==> config.mk <==
export PLATFORM = asap7
export DESIGN_NAME = uart_tx_flat
export DESIGN_NICKNAME = d
export VERILOG_FILES = /design/src/rtl/uart_pkg.sv /design/src/rtl/uart_tx_if.sv /design/src/rtl/uart_tx_serializer.sv /design/src/rtl/uart_tx.sv /design/src/flat_wrapper.sv
export SDC_FILE = /design/constraint.sdc
export NUM_CORES = 1
export LEC_CHECK = 0
export ABC_AREA = 1
export BUFFER_PORTS_ARGS = -buffer_cell BUFx3_ASAP7_75t_R
export CORE_MARGIN = 2
export CORE_UTILIZATION = 45
export CORNER = TC
export CTS_CLUSTER_SIZE = 25
export DETAILED_ROUTE_END_ITERATION = 7
export GPL_TIMING_DRIVEN = 0
export PLACE_DENSITY = 0.64
export SLEW_MARGIN = 20
export SYNTH_ARGS = -nofsm -noshare
export SYNTH_HDL_FRONTEND = slang
export SYNTH_SLANG_ARGS = --single-unit
==> constraint.sdc <==
# times in ps, capacitances in fF
create_clock -name clk -period 540 [get_ports clk]
set_input_delay 162 -clock clk [delete_from_list [all_inputs] [get_ports clk]]
set_output_delay 162 -clock clk [all_outputs]
set_load 2 [all_outputs]
==> src/rtl/uart_pkg.sv <==
// Shared UART definitions: state encoding, widths and line-level constants.
// The receiver imports this same package so both ends agree on framing.
package uart_pkg;

  localparam int DATA_WIDTH     = 8;
  localparam int PRESCALE_WIDTH = 6;

  localparam logic START_BIT = 1'b0;
  localparam logic STOP_BIT  = 1'b1;

  typedef enum logic [2:0] {
    IDLE   = 3'd0,
    START  = 3'd1,
    DATA   = 3'd2,
    PARITY = 3'd3,
    STOP   = 3'd4
  } uart_state_e;

  // Last edge-counter value of a bit; a prescale of 0 behaves like 1.
  function automatic logic [PRESCALE_WIDTH-1:0] bit_last(
    input logic [PRESCALE_WIDTH-1:0] p
  );
    return (p == '0) ? '0 : p - PRESCALE_WIDTH'(1);
  endfunction

endpackage

==> src/rtl/uart_tx_if.sv <==
// Parallel-side request bundle and serial-side status of the UART transmitter.
interface uart_tx_if;
  import uart_pkg::*;

  logic [DATA_WIDTH-1:0]     P_DATA;
  logic                      DATA_VALID;
  logic                      PAR_EN;
  logic                      PAR_TYP;
  logic [PRESCALE_WIDTH-1:0] prescale;
  logic                      TX_OUT;
  logic                      busy;

  modport master (
    output P_DATA, DATA_VALID, PAR_EN, PAR_TYP, prescale,
    input  TX_OUT, busy
  );

  modport slave (
    input  P_DATA, DATA_VALID, PAR_EN, PAR_TYP, prescale,
    output TX_OUT, busy
  );
endinterface

==> src/rtl/uart_tx_serializer.sv <==
// Data shift register and parity bit for one frame. Parity is computed once
// at load time so it stays valid after the data has been shifted out.
module tx_serializer
  import uart_pkg::*;
(
  input  logic                  clk,
  input  logic                  rst,
  input  logic                  load,
  input  logic                  shift,
  input  logic [DATA_WIDTH-1:0] din,
  input  logic                  par_typ,
  output logic                  bit_cur,
  output logic                  bit_nxt,
  output logic                  par_bit
);

  logic [DATA_WIDTH-1:0] sh_reg;
  logic                  par_reg;

  // Latch byte and parity on accept, shift right (LSB first) per data bit.
  always_ff @(posedge clk) begin
    if (rst) begin
      sh_reg  <= '0;
      par_reg <= 1'b0;
    end else if (load) begin
      sh_reg  <= din;
      par_reg <= (^din) ^ par_typ;
    end else if (shift) begin
      sh_reg  <= {1'b0, sh_reg[DATA_WIDTH-1:1]};
    end
  end

  assign bit_cur = sh_reg[0];
  assign bit_nxt = sh_reg[1];
  assign par_bit = par_reg;

endmodule

==> src/rtl/uart_tx.sv <==
// UART transmitter: frame FSM, edge/bit counters and registered line outputs.
// TX_OUT and busy are registered from the next state so the start bit
// appears the cycle right after accept.
module uart_tx
  import uart_pkg::*;
(
  input  logic     clk,
  input  logic     rst,
  uart_tx_if.slave tx_if
);

  uart_state_e               state, next_state;
  logic [PRESCALE_WIDTH-1:0] edge_cnt;
  logic [2:0]                bit_cnt;
  logic [PRESCALE_WIDTH-1:0] p_reg;
  logic                      par_en_reg;
  logic                      tx_out_reg, busy_reg;
  logic                      tx_d, busy_d;
  logic                      accept, bit_done, last_bit, shift;
  logic                      bit_cur, bit_nxt, par_bit;

  assign accept   = (state == IDLE) && tx_if.DATA_VALID;
  assign bit_done = (edge_cnt == bit_last(p_reg));
  assign last_bit = (bit_cnt == 3'(DATA_WIDTH - 1));
  assign shift    = (state == DATA) && bit_done;

  tx_serializer u_ser (
    .clk     (clk),
    .rst     (rst),
    .load    (accept),
    .shift   (shift),
    .din     (tx_if.P_DATA),
    .par_typ (tx_if.PAR_TYP),
    .bit_cur (bit_cur),
    .bit_nxt (bit_nxt),
    .par_bit (par_bit)
  );

  // State register; reset wins over a same-cycle accept.
  always_ff @(posedge clk) begin
    if (rst) state <= IDLE;
    else     state <= next_state;
  end

  // Next-state logic: every non-idle bit lasts until the edge counter wraps.
  always_comb begin
    next_state = state;
    case (state)
      IDLE:    if (accept)   next_state = START;
      START:   if (bit_done) next_state = DATA;
      DATA:    if (bit_done && last_bit) next_state = par_en_reg ? PARITY : STOP;
      PARITY:  if (bit_done) next_state = STOP;
      STOP:    if (bit_done) next_state = IDLE;
      default: next_state = IDLE;
    endcase
  end

  // Output logic: line level for the coming cycle, looked up from next state.
  always_comb begin
    tx_d   = STOP_BIT;
    busy_d = (next_state != IDLE);
    case (next_state)
      START:   tx_d = START_BIT;
      DATA:    tx_d = shift ? bit_nxt : bit_cur;
      PARITY:  tx_d = par_bit;
      default: tx_d = STOP_BIT;
    endcase
  end

  // Registered line outputs; idle high, not busy, out of reset.
  always_ff @(posedge clk) begin
    if (rst) begin
      tx_out_reg <= STOP_BIT;
      busy_reg   <= 1'b0;
    end else begin
      tx_out_reg <= tx_d;
      busy_reg   <= busy_d;
    end
  end

  // Frame configuration, captured only on accept.
  always_ff @(posedge clk) begin
    if (rst) begin
      p_reg      <= '0;
      par_en_reg <= 1'b0;
    end else if (accept) begin
      p_reg      <= tx_if.prescale;
      par_en_reg <= tx_if.PAR_EN;
    end
  end

  // Edge counter: 0..P-1 inside each bit, held at 0 while idle.
  always_ff @(posedge clk) begin
    if (rst || state == IDLE || bit_done) edge_cnt <= '0;
    else                                  edge_cnt <= edge_cnt + PRESCALE_WIDTH'(1);
  end

  // Bit counter: indexes data bits 0..7, wraps naturally after bit 7.
  always_ff @(posedge clk) begin
    if (rst || state != DATA) bit_cnt <= '0;
    else if (bit_done)        bit_cnt <= bit_cnt + 3'd1;
  end

  assign tx_if.TX_OUT = tx_out_reg;
  assign tx_if.busy   = busy_reg;

endmodule

==> src/flat_wrapper.sv <==
// flat-port wrapper written by rule: the top's interface ports become plain ports
module uart_tx_flat import uart_pkg::*;
  (clk, rst, tx_if_P_DATA, tx_if_DATA_VALID, tx_if_PAR_EN, tx_if_PAR_TYP, tx_if_prescale, tx_if_TX_OUT, tx_if_busy);
  uart_tx_if tx_if_i ();
  input  logic clk;
  input  logic rst;
  input wire logic [$bits(tx_if_i.P_DATA)-1:0] tx_if_P_DATA;
  input wire logic [$bits(tx_if_i.DATA_VALID)-1:0] tx_if_DATA_VALID;
  input wire logic [$bits(tx_if_i.PAR_EN)-1:0] tx_if_PAR_EN;
  input wire logic [$bits(tx_if_i.PAR_TYP)-1:0] tx_if_PAR_TYP;
  input wire logic [$bits(tx_if_i.prescale)-1:0] tx_if_prescale;
  output wire logic [$bits(tx_if_i.TX_OUT)-1:0] tx_if_TX_OUT;
  output wire logic [$bits(tx_if_i.busy)-1:0] tx_if_busy;
  assign tx_if_i.P_DATA = tx_if_P_DATA;
  assign tx_if_i.DATA_VALID = tx_if_DATA_VALID;
  assign tx_if_i.PAR_EN = tx_if_PAR_EN;
  assign tx_if_i.PAR_TYP = tx_if_PAR_TYP;
  assign tx_if_i.prescale = tx_if_prescale;
  assign tx_if_TX_OUT = tx_if_i.TX_OUT;
  assign tx_if_busy = tx_if_i.busy;
  uart_tx u_core (.clk(clk), .rst(rst), .tx_if(tx_if_i));
endmodule
=== After elaboration in Yosys (flattened, before gate mapping) ===
Index checks and enable logic that the tools add are counted.

* Add/sub/neg operators: 3
* Equality and inequality tests: 10
* Multiplexer cells: 12
* Bitwise operators: 1
* Reductions and logical operators: 11

{| class="wikitable"
|+ Operator list
! operator !! count
|-
| $mux 3 || 6
|-
| $mux 8 || 2
|-
| $pmux 3 s5 || 1
|-
| $eq 3x2->1 const B || 4
|-
| $reduce_xor 8->1 || 1
|-
| $add 6x1->6 const B || 1
|-
| $eq 3x1->1 const B || 2
|-
| $eq 3x3->1 const B || 2
|-
| $eq 6x6->1 || 1
|-
| $logic_not 6->1 || 1
|-
| $mux 6 || 1
|-
| $sub 6x1->6 const B || 1
|-
| $add 3x1->3 const B || 1
|-
| $logic_and 1x1->1 || 3
|-
| $logic_not 3->1 || 1
|-
| $logic_or 1x1->1 || 3
|-
| $ne 3x2->1 const B || 1
|-
| $pmux 1 s3 || 1
|-
| $reduce_bool 3->1 || 1
|-
| $reduce_bool 2->1 || 1
|-
| $mux 1 || 1
|-
| $xor 1x1->1 || 1
|}

* Flip-flop bits (word level): 30
* Input bits: 19
* Output and inout port bits: 2
* Logic and storage cells: 46

=== Longest topological paths before layout ===
* Depth in word-level cells: 8
* Gate-level depth with buffers: 13
* Gate-level depth less buffers: 13

=== Modules after synthesis ===
A second synthesis with hierarchy kept.

* Cells, all modules: 252
* Area, all modules: 30.662 µm²

{| class="wikitable"
|+ By module, submodules not included
! module !! times used !! cells each !! area an instance (µm²) !! seq. area each (µm²)
|-
| uart_tx || 1 || 180 || 22.060 || 6.124
|-
| tx_serializer || 1 || 72 || 8.602 || 2.624
|}

=== Worst setup path before layout ===
Ideal clock, no wire load.

* Kind: reg-to-reg
* Start: register u_core.p_reg[1]
* End: register u_core.tx_out_reg, in the netlist u_core.tx_if.TX_OUT
* Library setup time: 20.2 ps
* Arrival: 315.6 ps
* Data required time: 519.8 ps
* Setup slack: 204.2 ps
* Cell stages (with the launch flop): 12
* Path buffers: 0
* Clock period less this slack: 335.8 ps
* Path through: DFFHQNx1 -> NAND2x2 -> NOR2x2 -> AOI21x1 -> XOR2x2 -> NAND3x1 -> NOR2x2 -> NAND3x1 -> NAND2x1 -> OAI21x1 -> NAND2x2 -> NAND2x2

* Cells in the longest elaborated chain, start to end: 8
* Elaborated cells on any way between the ends: 16
* Those cells by class: add/sub (1); eq/ne (4); mux (8); reduce/logical (3)

{| class="wikitable"
|+ Ends and longest elaborated chain
! element !! line !! source
|-
| start: declaration || uart_tx.sv:15 || <nowiki>logic [PRESCALE_WIDTH-1:0] p_reg;</nowiki>
|-
| start signal: assignment || uart_tx.sv:87 || <nowiki>p_reg <= tx_if.prescale;</nowiki>
|-
| $sub 6x1->6 / $logic_not 6->1 (equally long branches) || uart_pkg.sv:23 || <nowiki>return (p == '0) ? '0 : p - PRESCALE_WIDTH'(1);</nowiki>
|-
| $mux 6 (*) || uart_pkg.sv:23 ||
|-
| $eq 6x6->1 (*) || uart_tx.sv:23 || <nowiki>assign bit_done = (edge_cnt == bit_last(p_reg));</nowiki>
|-
| $logic_and 1x1->1 || uart_tx.sv:51 || <nowiki>DATA: if (bit_done && last_bit) next_state = par_en_reg ? PARITY : STOP;</nowiki>
|-
| $mux 3 || uart_tx.sv:51 ||
|-
| $pmux 3 s5 || uart_tx.sv:48 || <nowiki>case (state)</nowiki>
|-
| $eq 3x2->1 / $eq 3x1->1 (equally long branches) || uart_tx.sv:62 || <nowiki>case (next_state)</nowiki>
|-
| $pmux 1 s3 (*) || uart_tx.sv:62 ||
|-
| end signal: assignment || uart_tx.sv:76 || <nowiki>tx_out_reg <= tx_d;</nowiki>
|-
| end: declaration || uart_tx.sv:17 || <nowiki>logic tx_out_reg, busy_reg;</nowiki>
|}

Mark *: on every way between the ends. The rest lies on a longest branch, timed or not.
A chain may end at the register's enable or synchronous reset.

=== Final worst setup path ===
* Start: register u_core.p_reg[1]
* End: register u_core.u_ser.sh_reg[4]

* Cells in the longest elaborated chain, start to end: 5
* Elaborated cells on any way between the ends: 6
* Those cells by class: add/sub (1); eq/ne (1); mux (1); reduce/logical (3)

{| class="wikitable"
|+ Ends and longest elaborated chain
! element !! line !! source
|-
| $sub 6x1->6 / $logic_not 6->1 (equally long branches) || uart_pkg.sv:23 ||
|-
| $mux 6 (*) || uart_pkg.sv:23 ||
|-
| $eq 6x6->1 (*) || uart_tx.sv:23 ||
|-
| $logic_and 1x1->1 (*) || uart_tx.sv:25 || <nowiki>assign shift = (state == DATA) && bit_done;</nowiki>
|-
| $reduce_bool 2->1 (no line) (*) || n/a ||
|-
| end signal: assignment || uart_tx_serializer.sv:26 || <nowiki>sh_reg <= din;</nowiki>
|-
| end signal: assignment || uart_tx_serializer.sv:29 || <nowiki>sh_reg <= {1'b0, sh_reg[DATA_WIDTH-1:1]};</nowiki>
|-
| end: declaration || uart_tx_serializer.sv:17 || <nowiki>logic [DATA_WIDTH-1:0] sh_reg;</nowiki>
|}

Marks and branches as above.

==> impl_summary.txt <==
----------------------------------------------------
[Status]
  Status ... complete, no violations

[Min path]
  Worst hold path type ... flip-flop to flip-flop
  Worst min-delay path startpoint ... u_core.bit_cnt[2]

[Synth]
  Biggest area contributors in the synthesized netlist ... DFFHQNx1_ASAP7_75t_R 31%, XOR2x2_ASAP7_75t_R 9.8%, AOI21x1_ASAP7_75t_R 7.1%, NAND2x1_ASAP7_75t_R 6.9%, OA21x2_ASAP7_75t_R 6.6%
  Post-Synthesis Cell Area ... 27.9 µm²
  Biggest area consumer among synthesized cells ... DFFHQNx1_ASAP7_75t_R
  Net count after synthesis ... 235
  Post-synthesis share of cell area spent on xor and xnor gates ... 11.5%
  Adder and majority gate portion of the synthesized area ... 0%
  Count of unique library cells instantiated by Yosys ... 23
  Share of synthesized area occupied by flip-flops and latches ... 31.4%
  Dominant synthesized flop cell ... DFFHQNx1_ASAP7_75t_R
  Fraction of the mapped netlist area in compound gates ... 21.6%
  Synth top cells by count ... 30 x DFFHQNx1_ASAP7_75t_R, 25 x INVx1_ASAP7_75t_R, 22 x NAND2x1_ASAP7_75t_R
  Syn_area_per_cell ... 0.129 µm²
  Most instantiated library cell after synthesis ... DFFHQNx1_ASAP7_75t_R
  Synth Register Bits ... 30
  Fraction of the mapped netlist area in simple logic gates ... 29.4%
  Share of flip-flops with an asynchronous set or reset ... 0%
  Share of the synthesized area in the top cell type ... 31.4%
  Count of synthesis-stage warnings from yosys ... 1
  Number of standard cells after synthesis ... 216
  Main combinational cell family by area after synthesis ... simple AND/OR/NAND/NOR gates

[Power]
  Peak ir drop on the vdd network ... 1510 µV
  Power per cell area ... 8340 mW/mm²
  Leakage ... 25.7 nW

[Setup path]
  Critical path data required time ... 578 ps
  Category of the critical setup timing path ... flip-flop to flip-flop
  Ordered list of cells on the worst path ... NAND2x2, NOR2x2, AOI21x1, XOR2x2, NAND2x1, NOR2x1, NAND2x2, NOR2x1, NOR2x2, INVx2, AOI21x1
  Endpoint kind of the worst setup timing path ... flip-flop
  Cell at the slowest stage of the critical path ... DFFHQNx1_ASAP7_75t_R
  Maximum net fanout on the critical path ... 8
  Worst R2R Start ... u_core.p_reg[1]
  Worst path arrival time ... 399 ps
  Origin of the worst setup path ... u_core.p_reg[1]
  Critical Path Source Type ... flip-flop
  Longest individual stage delay on the worst path ... 75 ps

[STA]
  Layout Skew ... 4.12 ps
  Unrepaired setup endpoints after global routing ... false
  Number of failing hold endpoints at the final stage ... 0
  Slew margin rel. ... 80.9%
  Peak Freq ... 2770 MHz
  Tmin final ... 361 ps
  Worst Tran Pin Value ... 61.1 ps
  Final-report max-slew violation count ... 0
  Setup total negative slack ... 0 ps
  Final setup viols ... 0
  Portion of the clock cycle consumed by the worst path in the final layout ... 66.8%
  Final worst slack ... 179 ps

[Global routing]
  Vias in the first global route ... 1664
  Wire length of the first global-routing pass ... 747 µm
  Largest net degree at the start of global routing ... 11
  Tot GR Track Use ... 4.15%
  Congestion Overflow GR ... 0

[Routing]
  Wl on M2 ... 182 µm
  Post-detailed-routing wire length ... 429 µm
  M3 Routed Length ... 193 µm
  Final routed DRC violation total ... 0
  Starting DRC count in detailed routing ... 64
  Post-DR vias/cell ... 5.69
  TritonRoute pass-1 iters ... 3
  Average wire per cell in the routed design ... 1.43 µm
  Antenna-violating nets left ... 0
  Detailed-route via count ... 1702
  M4 WL ... 30 µm

[Place]
  Worst-case setup slack after placement ... 179 ps
  IO buf count ... 19
  Detailed placer's ending HPWL ... 348 µm
  Dpl cell area ... 31.2 µm²
  Placer's final routability congestion estimate ... 0.542

[CTS]
  Number of buffers added to fix hold violations after cts ... 0
  Clock Pin Slew Worst Setup and Hold Paths ... 30 ps
  CTS sink count ... 30
  Post-CTS setup-driven buffer insertion count ... 0
  TritonCTS clock tree ... done
  Cell at the root of the clock tree ... BUFx2_ASAP7_75t_R
  Number of levels in the clock H-tree ... 2
  Post-cts repair resize count ... 0
  Number of buffers created by CTS ... 5
  Worst-skew pair later-pin latency ... 51 ps
  CTS Buffer Depth ... 2

[Finish]
  Design Area, Final ... 31.9 µm²
  Total inserted antenna cells ... 0
  Area Growth Syn to Fin ... 14.5%
  Filler Cells Inserted ... 333
  Fraction of final layout cells sized beyond drive strength 1 ... 39.9%
  Number of nets in the final layout ... 261
  Flip-flop count of the largest register, all copies and words added ... 8

[Floorplan]
  Placement row count ... 28
  Chip height ... 11.9 µm
  Effective utilization at floorplan ... 47.4%
  Core area ... 58.8 µm²
  Total die area ... 141 µm²
  DIE WIDTH ... 11.9 µm
  Boundary pin count ... 21

[Job]
  Max_cap viols ... 0

----------------------------------------------------
[metal layers]
layer	up-vias	global-route usage, %	share of wire [%]
M3	55	7.63	45
M4	15	2.14	7.0
M7	-	0	0
M6	0	0	0
M5	0	1.78	5.1
M1	747	-	-
M2	885	8.80	42
[through the flow]
stage | total power [mW] | util [%] | hold WS, ps | cells
final | 0.266 | 54.3 | 51.1 | 299
after global routing | 0.277 | 54.3 | 52.7 | 299
after floorplan | 0.210 | - | 50.4 | 216
after detailed placement | 0.225 | 53.1 | 52.3 | 291
after CTS | 0.269 | 54.3 | 51.5 | 299
after global placement | 0.225 | 53.1 | 52.4 | 291
[cells in the final DEF (no fill, tap or decap), types with 10 or more instances in the layout]
master / instances
DFFHQNx1_ASAP7_75t_R: 30
INVx1_ASAP7_75t_R: 25
NAND2x1_ASAP7_75t_R: 22
BUFx3_ASAP7_75t_R: 19
OA21x2_ASAP7_75t_R: 18
AOI21x1_ASAP7_75t_R: 17
XOR2x2_ASAP7_75t_R: 17
BUFx2_ASAP7_75t_R: 12
NOR2x1_ASAP7_75t_R: 12
OAI21x1_ASAP7_75t_R: 10
[worst paths after layout]
| kind | end | slack, ps | depth (start not counted) |
|---|---|---|---|
| max | u_core.u_ser.sh_reg[4] | 179 | 11 |
| min | u_core.bit_cnt[2] | 51 | 1 |
| max reg2reg | u_core.u_ser.sh_reg[4] | 179 | 11 |
| min reg2reg | u_core.bit_cnt[2] | 51 | 1 |
[report_power, final]
part	total (mW)	switching [mW]	internal, mW
combinational	0.129	0.0715	0.0573
clock	0.0457	0.0234	0.0223
sequential	0.0918	0.00854	0.0832
[critical path: cells and delay by family, from the launching register on]
kind	cells	cell delay (ps)
xor gates and xnor gates	1	32
AOI/OAI and AO/OA	2	38
buffers and inverters	1	26
and+or+nand+nor	7	171
DFF	1	75
[layout make-up]
class | instances | area (µm²) | share of cell area [%]
repair buffers | 19 | 1.66 | 5.20
clock buffers | 8 | 0.758 | 2.37
well taps | 56 | 1.63 | 5.11
multi-input cells | 152 | 17.4 | 54.6
plain buffers | 6 | 0.437 | 1.37
inverters | 28 | 1.27 | 3.97
flip-flops and latches | 30 | 8.75 | 27.4
[kinds of logic after synthesis]
kind of cell | after synthesis
simple gates | 76
flops | 30
xor+xnor | 20
buf+inv | 34
compound gates | 56
Power figures use the tool's default switching activity.
